<file path="src/rtl/bram_port_ctrl.sv">
// bram_port_ctrl: arbitrates write/read requests onto one BRAM port, buffers read responses in order.
// Define BRAM_CTRL_RR_ARB_EN for round-robin arbitration on contention (default: fixed write priority).
module bram_port_ctrl #(
  parameter int WIDTH = 16,
  parameter int DEPTH = 1024,
  parameter int RSP_DEPTH = 2,
  localparam int AW = $clog2(DEPTH)
) (
  input  logic             clk,
  input  logic             rst,
  input  logic             wr_valid,
  output logic             wr_ready,
  input  logic [AW-1:0]    wr_addr,
  input  logic [WIDTH-1:0] wr_data,
  input  logic             rd_valid,
  output logic             rd_ready,
  input  logic [AW-1:0]    rd_addr,
  output logic             rsp_valid,
  input  logic             rsp_ready,
  output logic [WIDTH-1:0] rsp_data,
  output logic             mem_write_en,
  output logic             mem_read_en,
  output logic [AW-1:0]    mem_addr,
  output logic [WIDTH-1:0] mem_data_in,
  input  logic [WIDTH-1:0] mem_data_out
);
  localparam int PW = $clog2(RSP_DEPTH);
  localparam int CW = PW + 1;
`ifdef BRAM_CTRL_RR_ARB_EN
  localparam bit RR_EN = 1'b1;
`else
  localparam bit RR_EN = 1'b0;
`endif
  typedef enum logic {GNT_WR, GNT_RD} grant_t;
  logic [WIDTH-1:0] fifo [RSP_DEPTH];
  logic [PW-1:0]    wp, rp;
  logic [CW-1:0]    count;
  logic             inflight, rd_ok, rd_pref, wr_xfer, rd_xfer, push, pop;
  grant_t           last_grant;
  // Credit counts only registered state, so a same-cycle pop never frees a slot early.
  assign rd_ok    = (count + CW'(inflight)) < CW'(RSP_DEPTH);
  assign rd_pref  = !wr_valid || (RR_EN && last_grant == GNT_WR);
  assign rd_ready = !rst && rd_ok && rd_pref;
  assign wr_ready = !rst && !(rd_valid && rd_ok && rd_pref);
  assign wr_xfer  = wr_valid && wr_ready;
  assign rd_xfer  = rd_valid && rd_ready;
  assign push     = inflight;
  assign pop      = rsp_valid && rsp_ready;
  assign mem_write_en = wr_xfer;
  assign mem_read_en  = rd_xfer;
  assign mem_addr     = wr_xfer ? wr_addr : rd_xfer ? rd_addr : '0;
  assign mem_data_in  = wr_xfer ? wr_data : '0;
  assign rsp_valid    = count != '0;
  assign rsp_data     = rsp_valid ? fifo[rp] : '0;
  always_ff @(posedge clk or posedge rst) begin
    if (rst) begin
      count      <= '0;
      wp         <= '0;
      rp         <= '0;
      inflight   <= 1'b0;
      last_grant <= GNT_WR;
    end else begin
      inflight <= rd_xfer;
      if (wr_xfer) last_grant <= GNT_WR;
      else if (rd_xfer) last_grant <= GNT_RD;
      if (push) wp <= wp + 1'b1;
      if (pop) rp <= rp + 1'b1;
      count <= count + CW'(push) - CW'(pop);
    end
  end
  always_ff @(posedge clk) begin
    if (push) fifo[wp] <= mem_data_out;
  end
endmodule

</file>
<file path="config.mk">
export PLATFORM = ihp-sg13g2
export DESIGN_NAME = bram_port_ctrl
export DESIGN_NICKNAME = d
export VERILOG_FILES = /design/src/rtl/bram_port_ctrl.sv
export SDC_FILE = /design/constraint.sdc
export NUM_CORES = 1
export LEC_CHECK = 0
export ABC_AREA = 1
export BUFFER_PORTS_ARGS = -buffer_cell sg13g2_buf_2
export CORE_MARGIN = 20
export CORE_UTILIZATION = 48
export CTS_CLUSTER_DIAMETER = 60
export CTS_CLUSTER_SIZE = 4
export DETAILED_ROUTE_END_ITERATION = 8
export GPL_TIMING_DRIVEN = 0
export HOLD_SLACK_MARGIN = 0.12
export PLACE_DENSITY = 0.88
export SYNTH_ARGS = -nofsm -noshare
export SYNTH_HDL_FRONTEND = slang
export SYNTH_SLANG_ARGS = --single-unit
export TNS_END_PERCENT = 100
</file>
<file path="constraint.sdc">
create_clock -name clk -period 0.9 [get_ports clk]
set_input_delay 0.18 -clock clk [delete_from_list [all_inputs] [get_ports clk]]
set_output_delay 0.18 -clock clk [all_outputs]
set_load 0.03 [all_outputs]
</file>
======== Word-level counts from Yosys, hierarchy flattened ========
Memory sizes are Yosys's and may differ from the RTL's.
Cells that the tools add are included.
storage, ports and cells
  memory bits (writable) .................. 32
  input port bits ......................... 57
  output and inout port bits .............. 47
  register bits ........................... 5
  memories kept ........................... 1
operators by class
  $lt $le $gt $ge ......................... 1
  reductions and logical operators ........ 12
  add/subtract/negate cells ............... 4
  muxes and demuxes ....................... 6
memories
  name  depth  bits a word  read ports  clocked after memory_dff  write ports  RTL line  RTL
  fifo  2      16           1           0                         1            35        logic [WIDTH-1:0] fifo [RSP_DEPTH];
operators by type and width
  operator                                    number
  2-to-1 mux 16 bit                           2
  2-to-1 mux 10 bit                           2
  logical AND 1 bit                           8
  zero test 1 bit                             3
  adder 1 bit (second input constant)         2
  adder 2 x 1 -> 2 bit                        1
  < comparator 2 bit (second input constant)  1
  2-to-1 mux 1 bit                            2
  nonzero test 2 bit                          1
  subtractor 2 x 1 -> 2 bit                   1

======== Depth between registers and ports, before layout ========
Gate-level depths: netlist of run 1.
  depth in word-level cells ............... 8
  gate-level depth with buffers ........... 6
  depth with buffers taken out ............ 6

======== Worst setup path after synthesis of run 1 ========
Ideal clock, no wire load.
  path kind ............................... reg-to-output
  start point ............................. register inflight
  end point ............................... output rd_ready
  path buffers ............................ 0
  slack ................................... -0.060 ns
  required time ........................... 0.720 ns
  arrival time ............................ 0.780 ns
  cell stages (with the launch flop) ...... 5
  cells stage by stage .................... dfrbpq_1 > nand3_1 > nand2_2 > inv_1 > nor3_1
between the ends
  word-level cells in the longest chain between the ends .. 4
RTL lines
  item                             RTL line  RTL
  start: declaration               38        logic inflight, rd_ok, rd_pref, wr_xfer, rd_xfer, push, pop;
  start signal: assignment         63        inflight <= rd_xfer;
  adder 2 x 1 -> 2 bit             41        assign rd_ok = (count + CW'(inflight)) < CW'(RSP_DEPTH);
  < comparator 2 bit               41
  logical AND 1 bit (2 in series)  43        assign rd_ready = !rst && rd_ok && rd_pref;
  end: declaration                 16        output logic rd_ready,
Every way passes these cells.

======== Final worst setup path of run 1 ========
  start point ............................. register count[1]
  end point ............................... output rsp_data[0]
between the ends
  word-level cells in the longest chain between the ends .. 2
RTL lines
  item                      RTL line  RTL
  start: declaration        37        logic [CW-1:0] count;
  start signal: assignment  68        count <= count + CW'(push) - CW'(pop);
  nonzero test 2 bit        53        assign rsp_valid = count != '0;
  2-to-1 mux 16 bit         54        assign rsp_data = rsp_valid ? fifo[rp] : '0;
  end: declaration          20        output logic [WIDTH-1:0] rsp_data,
Every way passes these cells.

==> results of run 1 <==
-- area by class of cell --
cell class / instances / area share, %
Clock buffer: 9 / 2.05
Clock inverter: 3 / 0.257
Multi-Input combinational cell: 161 / 23.9
Sequential cell: 37 / 28.6
Inverter: 37 / 3.51
Tie cell: 32 / 3.65
Timing Repair Buffer: 148 / 33.9
Buffer: 17 / 4.13
-- metal layers --
layer | up-vias | wire [um]
Metal1 | 1186 | -
Metal2 | 1246 | 6990
Metal3 | 224 | 4970
Metal4 | 0 | 1810
Metal5 | - | 0
-- critical path: cells and delay by family (launching register included) --
kind	cells	cell delay, ps
buf+inv	6	470
flops	1	220
compound gates	2	140
simple gates	1	60
-- stage by stage --
stage | worst slack [ps] | total power [mW]
final | -403 | 9.49
after global routing | -469 | 9.87
after CTS | -331 | 8.80
after detailed placement | -448 | 6.57
after global placement | -122 | 6.39
after floorplan | 1.93 | 5.53
-- state kept, by name (all words and copies together) (netlist names) --
register  flops
count         2
fifo         32
wp            1
inflight      1
rp            1
-- what timing repair did --
action	in CTS	in global routing
endpoints found under the hold margin	0	0
setup endpoints to repair	70	77
gates resized for setup	96	57
setup buffers	41	8
pin swaps	5	9
-- cell usage after synthesis --
cell      number
nand2_1       55
o21ai_1       50
dfrbpq_1      37
inv_1         35
a21oi_1       17
nor2b_1       16
buf_2         13
nand4_1       10
buf_8          3
nand2_2        3
inv_2          2
nand2b_1       2
xnor2_1        2
xor2_1         2
and3_1         1
buf_1          1
buf_4          1
nand3_1        1
nor2b_2        1
nor3_1         1
tiehi          1
-- kinds of logic after synthesis --
logic type	after synthesis	share of synthesized area, %
AND/OR/NAND/NOR	90	20.5
AO/OA/AOI/OAI	67	16.7
buffers and inverters	55	11.4
flip-flops	37	49.7
XOR/XNOR	4	1.59
other	1	0.199
-- power by group --
group / total [mW] / internal [mW] / switching (mW)
sequential: 3.71 / 3.33 / 0.382
combinational: 4.98 / 2.57 / 2.41
clock: 0.804 / 0.378 / 0.426
total: 9.49 / 6.27 / 3.22
-- final timing paths --
check                      slack (ps)           to             from
max in group asynchronous         420     count[0]              rst
setup / recovery                 -400  rsp_data[0]         count[1]
setup reg to reg                 -180     count[1]         count[1]
hold reg to reg                   300   fifo[1][7]       fifo[1][7]
hold / removal                    150   fifo[0][7]  mem_data_out[7]
min in group asynchronous         390     inflight              rst
==> results.md, run 1 <==
* Metal2 Use GR at just under 30%
* CTS clock-pin slew for the worst setup and hold paths at 50 ps
* Largest net degree at the start of global routing at 9
* CP Max Fanout at 2
* Fin util at between 80% and 90%
* Crit Path Class: flop to output port
* Grt ovf at 0
* Top cell by count, worst path: buf_8
* Worst path max stage delay at 220 ps
* Worst IR drop on VDD at around 13 mV
* Via count at 2656
* Clk_skew at around 4.4 ps
* # rows at 22
* Later-pin clock latency in the skew report at ~220 ps
* Diodes inserted at 0
* Crit start category: flop
* Failing checks: setup timing
* Chip height at 127 um
* Max Cap Violations at 0
* Outcome: complete, but fails checks
* Horiz. Die Dim at approximately 130 um
* Synth warn at 1
* Dpl cell area at between 4000 and 5000 um^2
* Boundary pin count at 104
* Post-route ant nets at 0
* Cell variety after synth at 21
* Fin worst setup slack at -403 ps
* RSZ-0062 raised after global routing: yes
* FF+latch count, synth at 37
* DRT Pass-1 Iters at 4
* Worst Tran Pin Value at 209 ps
* Max clock buf depth at 2
* Critical Path, Cell by Cell: inv_2 -> nand2b_1 -> buf_8 -> buf_1 -> buf_8 -> buf_8 -> o21ai_1 -> a21oi_1 -> buf_2
* Slew headroom at about nine tenths
* Reg area at between 1500 and 2000 um^2
* Starting DRC count in detailed routing at 304
* First-pass GRT wire length at 18700 um
* Period minus WS final at 1300 ps
* Final std cell area, no fill at 6360 um^2
* Arr. time, crit path at 1120 ps
* Area of the multi-input gates at 1520 um^2
* Synth area leader: dfrbpq_1
* GR Util Metal3 at 15.0%
* Pins over their fanout limit at 0
* Worst Hold Depth at 3
* Synth top area cells: dfrbpq_1 (50%), o21ai_1 (12%), nand2_1 (11%)
* Vias in the first global route at 2545
* N_taps at 0
* Hold Path Class: input pin to flop
* Fmax at between 0.7 and 0.8 GHz
* CTS sink cnt at 37
* Number of fillers in the final layout at 185
* Sequential share of the synthesized area at 49.7%
* Area of the mapped netlist at 3650 um^2
* Total GRT Usage at 10.9%
* Total power per unit cell area at 1490 nW/um^2
* TritonCTS clock tree: built
* Cts bufs inserted at 9
* Initial core utilization at 50.5%
* Metal4 usage at 0.769%
* Post-CTS Hold Buffers at 0
* Final Hold Fails at 0
* Antenna violations before repair at 0
* Nets at 500
* Die area at ~16000 um^2
* Worst Setup End Kind: output port
* Worst Path Required at ~720 ps
* Post-synth top area share at 49.7%
* Share of layout cells above drive strength 1 at 42.8%
* Placer congestion estimate at 0.599
* Post-Layout Cell Count at 444
* GRT Max-Usage Layer: Metal2
* Final Max Tran Viols at 0
* Core area at 7220 um^2
* WL final at 13800 um
* Endpoints failing setup at between 40 and 50
* Port buffer count at 103
* Clock root cell: buf_4
* Most frequent cells in the layout: buf_2 (83), nand2_1 (53), o21ai_1 (50)
* Final worst-path cycle share at 145%
* Dpl hpwl at about 7600 um
* Pleak at about 140 nW
* Syn Inst Count at between 200 and 300
* CP max-delay cell: dfrbpq_2
* R2r worst-path depth at 9
* WL per Instance at roughly 31 um
* Via density at 5.98
* Syn_area_per_cell at 14.4 um^2
* Sum of negative setup slack at -11130 ps
* Syn-to-layout area delta at 74.4%
* H-tree lvl count at 3
* DRC at 0
* WHS at 148 ps
* Placed insts at 405
* Most common cell after layout, fill and taps aside: buf_2
Power figures use the tool's default switching activity.
==> run 2: changes to the inputs <==
--- a/config.mk
+++ b/config.mk
@@ -7,6 +7,7 @@
 export LEC_CHECK = 0
 export ABC_AREA = 1
 export BUFFER_PORTS_ARGS = -buffer_cell sg13g2_buf_2
+export CORE_ASPECT_RATIO = 0.75
 export CORE_MARGIN = 20
 export CORE_UTILIZATION = 48
 export CTS_CLUSTER_DIAMETER = 60
==> results.md, run 2 (synthesized netlist as in run 1, its figures left out) <==
* Outcome: complete, but fails checks (unchanged)
* Failing checks: setup timing (unchanged)
* FF-to-FF Start: inflight (was count[1])
* Via density at 6.26 (was 5.98)
* Die area at 16200 um^2 (about the same)
* Initial core utilization at 50.6% (was 50.5%)
* H-tree lvl count at 3 (unchanged)
* Hold Path Class: input pin to flop (unchanged)
* Post-route ant nets at 0 (unchanged)
* Diodes inserted at 0 (unchanged)
* Endpoints failing setup at 79 (was 44)
* Via count at 2741 (was 2656)
* Fin util at 86.5% (was 88.1%)
* Vias in the first global route at 2480 (was 2545)
* WL final at 15000 um (was 13800 um)
* DRT Pass-1 Iters at 5 (was 4)
* Nets at 494 (was 500)
* Pins over their fanout limit at 0 (unchanged)
* Final std cell area, no fill at 6230 um^2 (was 6360 um^2)
* Most frequent cells in the layout: buf_2 (88), nand2_1 (51), o21ai_1 (50) (was buf_2 (83), nand2_1 (53), o21ai_1 (50))
* Worst Path Required at 720 ps (about the same)
* N_taps at 0 (unchanged)
* WL per Instance at 34.3 um (was 31.0 um)
* Pre-CTS setup slack at -485 ps (was -448 ps)
* Core area at 7200 um^2 (was 7220 um^2)
* Post-Layout Cell Count at 438 (was 444)
* Clk_skew at 10.8 ps (was 4.42 ps)
* First-pass GRT wire length at 18700 um (about the same)
* Clock root cell: buf_4 (unchanged)
* Final Hold Fails at 0 (unchanged)
* Share of layout cells above drive strength 1 at 42.5% (was 42.8%)
* DRC at 0 (unchanged)
* Max clock buf depth at 2 (unchanged)
* Pleak at 143 nW (was 141 nW)
* Hold Path End: fifo[1][7] (was fifo[0][7])
* Final Max Tran Viols at 0 (unchanged)
* Dpl cell area at 4990 um^2 (unchanged)
* Largest regs: fifo (32), count (2) (unchanged)
* Antenna violations before repair at 0 (unchanged)
* Fin worst setup slack at -529 ps (was -403 ps)
* R2r worst-path depth at 7 (was 9)
* Max Cap Violations at 0 (unchanged)
* CTS sink cnt at 37 (unchanged)
* Worst Hold Depth at 3 (unchanged)
* Top reg by flops: fifo (unchanged)
* RSZ-0062 raised after global routing: yes (unchanged)
* Most common cell after layout, fill and taps aside: buf_2 (unchanged)
* Horiz. Die Dim at 141 um (was 127 um)
* Fmax at 0.700 GHz (was 0.767 GHz)
* Starting DRC count in detailed routing at 298 (was 304)
* Placed insts at 405 (unchanged)
* Dpl hpwl at 8060 um (was 7570 um)
* CTS clock-pin slew for the worst setup and hold paths at 40 ps (was 50 ps)
* Crit Path Class: flop to output port (unchanged)
* Grt ovf at 0 (unchanged)
* Largest net degree at the start of global routing at 9 (unchanged)
* Slew headroom at 91.8% (was 91.6%)
* TritonCTS clock tree: built (unchanged)
* Max reg flops at 32 (unchanged)
* Total GRT Usage at 10.6% (was 10.9%)
* Boundary pin count at 104 (unchanged)
* Reg-to-Reg End: fifo[0][3] (was count[1])
* Cts bufs inserted at 9 (unchanged)
* Beginning of the worst hold path: mem_data_out[7] (unchanged)
* # rows at 19 (was 22)
* Later-pin clock latency in the skew report at 240 ps (was 220 ps)
* Total power per unit cell area at 1540 nW/um^2 (was 1490 nW/um^2)
* Placer congestion estimate at 0.547 (was 0.599)
* Worst IR drop on VDD at 22.6 mV (was 13.0 mV)
* CP Max Fanout at 8 (was 2)
* Worst Tran Pin Value at 206 ps (was 209 ps)
* Syn-to-layout area delta at 70.7% (was 74.4%)
* Port buffer count at 103 (unchanged)
* Final worst-path cycle share at 159% (was 145%)
* Chip height at 116 um (was 127 um)
* Arr. time, crit path at 1250 ps (was 1120 ps)
* Period minus WS final at 1430 ps (was 1300 ps)
* FF-to-FF setup slack at -150 ps (was -180 ps)
* Crit start category: flop (unchanged)
* Worst Setup End Kind: output port (unchanged)
## run 2: changes by cell type in the layout (fill, tap and decap cells not counted), sizes merged
| cell | previous run | this run |
|---|---|---|
| buf | 174 | 168 |
## run 2: repair_timing
action	CTS	global route
hold buffers	0	0
resized for setup	87	53
gates cloned	0	0
endpoints found under the setup margin	70	74
pin swaps	4	7
setup buffers	16	10
## run 2: metal layers
metal	global-route usage (%)	share of wire [%]	up-vias	routed length, um
Metal5	0	0.19	-	28
Metal4	0.960	13	7	1990
Metal3	14.1	37	244	5500
Metal2	29.3	50	1312	7500
Metal1	-	-	1178	-
## run 2: how the worst max path moves through the flow
stage	startpoint	to	slack (ps)	cells past startpoint
2_1_floorplan	inflight	mem_addr[1]	2	5
3_3_place_gp	inflight	mem_addr[6]	-120	6
3_5_place_dp	count[0]	rsp_data[12]	-480	8
4_1_cts	inflight	mem_addr[5]	-310	7
5_1_grt	count[0]	mem_addr[0]	-590	7
6_report	count[0]	mem_addr[7]	-530	7
## run 2: critical path, stage by stage (launching register included)
cell and delay (ps):
dfrbpq_2 220, nand3_1 160, nand2_2 90, buf_8 90, buf_16 70, nand4_1 170
nand2_1 110, buf_8 100
## run 2: area by class of cell
type	instances	area, um^2
clock buffers	9	131
fillers	210	976
tie cells	32	232
flip-flops and latches	37	1820
multi-input cells	161	1530
plain buffers	14	181
inverters	37	218
repair buffers	145	2100
clock inverters	3	16.3
## run 2: through the flow
stage | setup TNS, ps | total power, mW | hold WS [ps]
3_5_place_dp | -10480 | 6.63 | 279
5_1_grt | -17960 | 9.93 | 135
6_report | -14290 | 9.61 | 144
2_1_floorplan | 0 | 5.53 | 264
4_1_cts | -7970 | 8.43 | 129
3_3_place_gp | -2190 | 6.39 | 278
## run 2: report_power, final
part | total (mW) | internal, mW | switching (mW)
combinational | 5.08 | 2.53 | 2.55
clock | 0.811 | 0.377 | 0.434
sequential | 3.72 | 3.32 | 0.395
==> run 3: changes to the inputs <==
--- a/config.mk
+++ b/config.mk
@@ -7,15 +7,17 @@
 export LEC_CHECK = 0
 export ABC_AREA = 1
 export BUFFER_PORTS_ARGS = -buffer_cell sg13g2_buf_2
+export CELL_PAD_IN_SITES_DETAIL_PLACEMENT = 0
+export CELL_PAD_IN_SITES_GLOBAL_PLACEMENT = 1
 export CORE_ASPECT_RATIO = 0.75
 export CORE_MARGIN = 20
-export CORE_UTILIZATION = 48
+export CORE_UTILIZATION = 36
 export CTS_CLUSTER_DIAMETER = 60
 export CTS_CLUSTER_SIZE = 4
 export DETAILED_ROUTE_END_ITERATION = 8
 export GPL_TIMING_DRIVEN = 0
 export HOLD_SLACK_MARGIN = 0.12
-export PLACE_DENSITY = 0.88
+export PLACE_DENSITY = 0.89
 export SYNTH_ARGS = -nofsm -noshare
 export SYNTH_HDL_FRONTEND = slang
 export SYNTH_SLANG_ARGS = --single-unit
==> results.md, run 3 (synthesized netlist as in run 1, its figures left out) <==
* CTS sink cnt at 37 (unchanged)
* First-pass GRT wire length at 15200 um (was 18700 um)
* Chip height at 127 um (was 116 um)
* Starting DRC count in detailed routing at 136 (was 298)
* Crit start category: flop (unchanged)
* Dpl hpwl at 7990 um (was 8060 um)
* Worst Setup End Kind: output port (unchanged)
* Placer congestion estimate at 0.498 (was 0.547)
* Worst Tran Pin Value at 160 ps (was 206 ps)
* Diodes inserted at 0 (unchanged)
* WL final at 10900 um (was 15000 um)
* Max clock buf depth at 2 (unchanged)
* Initial core utilization at 37.9% (was 50.6%)
* Pins over their fanout limit at 0 (unchanged)
* Slew headroom at 93.6% (was 91.8%)
* Syn-to-layout area delta at 76.6% (was 70.7%)
* Final worst-path cycle share at 139% (was 159%)
* Placed insts at 405 (unchanged)
* Reg-to-Reg End: count[1] (was fifo[0][3])
* Grt ovf at 0 (unchanged)
* FF-to-FF setup slack at -50 ps (was -150 ps)
* Largest net degree at the start of global routing at 9 (unchanged)
* WL per Instance at 25.1 um (was 34.3 um)
* Post-Layout Cell Count at 433 (was 438)
* Via density at 5.17 (was 6.26)
* Max reg flops at 32 (unchanged)
* Worst setup path endpoint: mem_addr[7] (unchanged)
* Die area at 19900 um^2 (was 16200 um^2)
* # rows at 22 (was 19)
* Failing checks: setup timing (unchanged)
* R2r worst-path depth at 7 (unchanged)
* Most frequent cells in the layout: buf_2 (77), nand2_1 (51), o21ai_1 (50) (was buf_2 (88), nand2_1 (51), o21ai_1 (50))
* Total GRT Usage at 6.98% (was 10.6%)
* Vias in the first global route at 2197 (was 2480)
* DRC at 0 (unchanged)
* CTS clock-pin slew for the worst setup and hold paths at 40 ps (about the same)
* FF-to-FF Start: count[0] (was inflight)
* N_taps at 0 (unchanged)
* Top reg by flops: fifo (unchanged)
* Clk_skew at 2.64 ps (was 10.8 ps)
* Outcome: complete, but fails checks (unchanged)
* Pleak at 273 nW (was 143 nW)
* Fmax at 0.797 GHz (was 0.700 GHz)
* Final Max Tran Viols at 0 (unchanged)
* H-tree lvl count at 3 (unchanged)
* Boundary pin count at 104 (unchanged)
* Fin worst setup slack at -354 ps (was -529 ps)
* Max Cap Violations at 0 (unchanged)
* Most common cell after layout, fill and taps aside: buf_2 (unchanged)
* Cts bufs inserted at 9 (unchanged)
* Endpoints failing setup at 34 (was 79)
* Via count at 2237 (was 2741)
* Post-route ant nets at 0 (unchanged)
* Clock root cell: buf_4 (unchanged)
* RSZ-0062 raised after global routing: yes (unchanged)
* Hold Path Class: input pin to flop (unchanged)
* Number of fillers in the final layout at 449 (was 210)
* Period minus WS final at 1250 ps (was 1430 ps)
* Pre-CTS setup slack at -469 ps (was -485 ps)
* DRT Pass-1 Iters at 4 (was 5)
* Arr. time, crit path at 1070 ps (was 1250 ps)
* Worst Path Required at 720 ps (about the same)
* Final Hold Fails at 0 (unchanged)
* Crit Path Class: flop to output port (unchanged)
* Worst IR drop on VDD at 34.2 mV (was 22.6 mV)
* Total power per unit cell area at 1420 nW/um^2 (was 1540 nW/um^2)
* Post-CTS Hold Buffers at 0 (unchanged)
* Later-pin clock latency in the skew report at 220 ps (was 240 ps)
* Horiz. Die Dim at 156 um (was 141 um)
* Crit path from: count[0] (unchanged)
* TritonCTS clock tree: built (unchanged)
* CP Max Fanout at 8 (unchanged)
* Core area at 9620 um^2 (was 7200 um^2)
* Share of layout cells above drive strength 1 at 43.9% (was 42.5%)
* Port buffer count at 103 (unchanged)
* Nets at 489 (was 494)
* Antenna violations before repair at 0 (unchanged)
* Largest regs: fifo (32), count (2) (unchanged)
==> run 3: cell count changes in the layout (fill, tap and decap cells not counted), moves of 2 or more <==
cell     previous run  this run
buf_4              16        18
buf_16              7        12
nor2b_2             7        11
nor2b_1            10         6
buf_2              88        77
buf_1              17        13
buf_8              40        43
==> run 3: worst max-delay path, cell delays in order (launching register included) <==
cell and delay [ps]:
dfrbpq_2 200, nand3_1 120, nand2_2 70, buf_8 80
buf_16 70, nand4_1 140, nand2_2 70, buf_8 90
==> run 3: power by group <==
| part | switching [mW] | internal, mW |
|---|---|---|
| clock network | 0.360 | 0.376 |
| logic | 2.19 | 2.61 |
| registers | 0.268 | 3.32 |
| total | 2.82 | 6.31 |
==> run 3: how the worst min path moves through the flow <==
stage                     startpoint           to  slack [ps]  cells after the start
floorplan                         wp           wp         260                      1
global placement                  wp           wp         280                      1
detailed placement        fifo[1][3]   fifo[1][3]         280                      2
CTS                        rsp_ready     count[1]         130                      3
global route        mem_data_out[12]  fifo[0][12]         120                      3
finish               mem_data_out[4]   fifo[0][4]         140                      3
==> run 3: what timing repair did <==
| item | CTS | global route |
|---|---|---|
| endpoints found under the setup margin | 73 | 72 |
| pin swaps | 3 | 4 |
| setup buffers | 13 | 6 |
| gates resized for setup | 96 | 69 |
==> run 3: metrics by stage <==
stage | hold slack (ps) | setup TNS [ps] | power [mW] | area [um^2] | util [%]
after detailed placement | 282 | -11580 | 6.59 | 4990 | 51.8
after global routing | 125 | -10360 | 9.58 | 6440 | 67.0
after global placement | 276 | -2780 | 6.43 | 4860 | 50.6
after CTS | 132 | -8230 | 8.49 | 5850 | 60.8
after floorplan | 264 | 0 | 5.53 | 3930 | -
final | 141 | -7810 | 9.13 | 6440 | 67.0
==> run 3: area by class of cell <==
| class | count | area [um^2] | area share [%] |
|---|---|---|---|
| timing repair buffer | 138 | 2190 | 34.0 |
| sequential | 37 | 1820 | 28.2 |
| multi-input combinational | 161 | 1540 | 23.9 |
| buffer | 16 | 294 | 4.56 |
| tie | 32 | 232 | 3.60 |
| inverter | 37 | 220 | 3.41 |
| clock buffer | 9 | 131 | 2.03 |
| clock inverter | 3 | 16.3 | 0.253 |
==> run 3: per-layer routing <==
layer   part of all wire (%)  wire (um)  vias to the layer above  GRT usage (%)
Metal4                   3.1        332                        0              0
Metal1                     -          -                     1166              -
Metal5                     0          0                        -              0
Metal2                    63       6790                      998           19.8
Metal3                    34       3740                       73           9.47
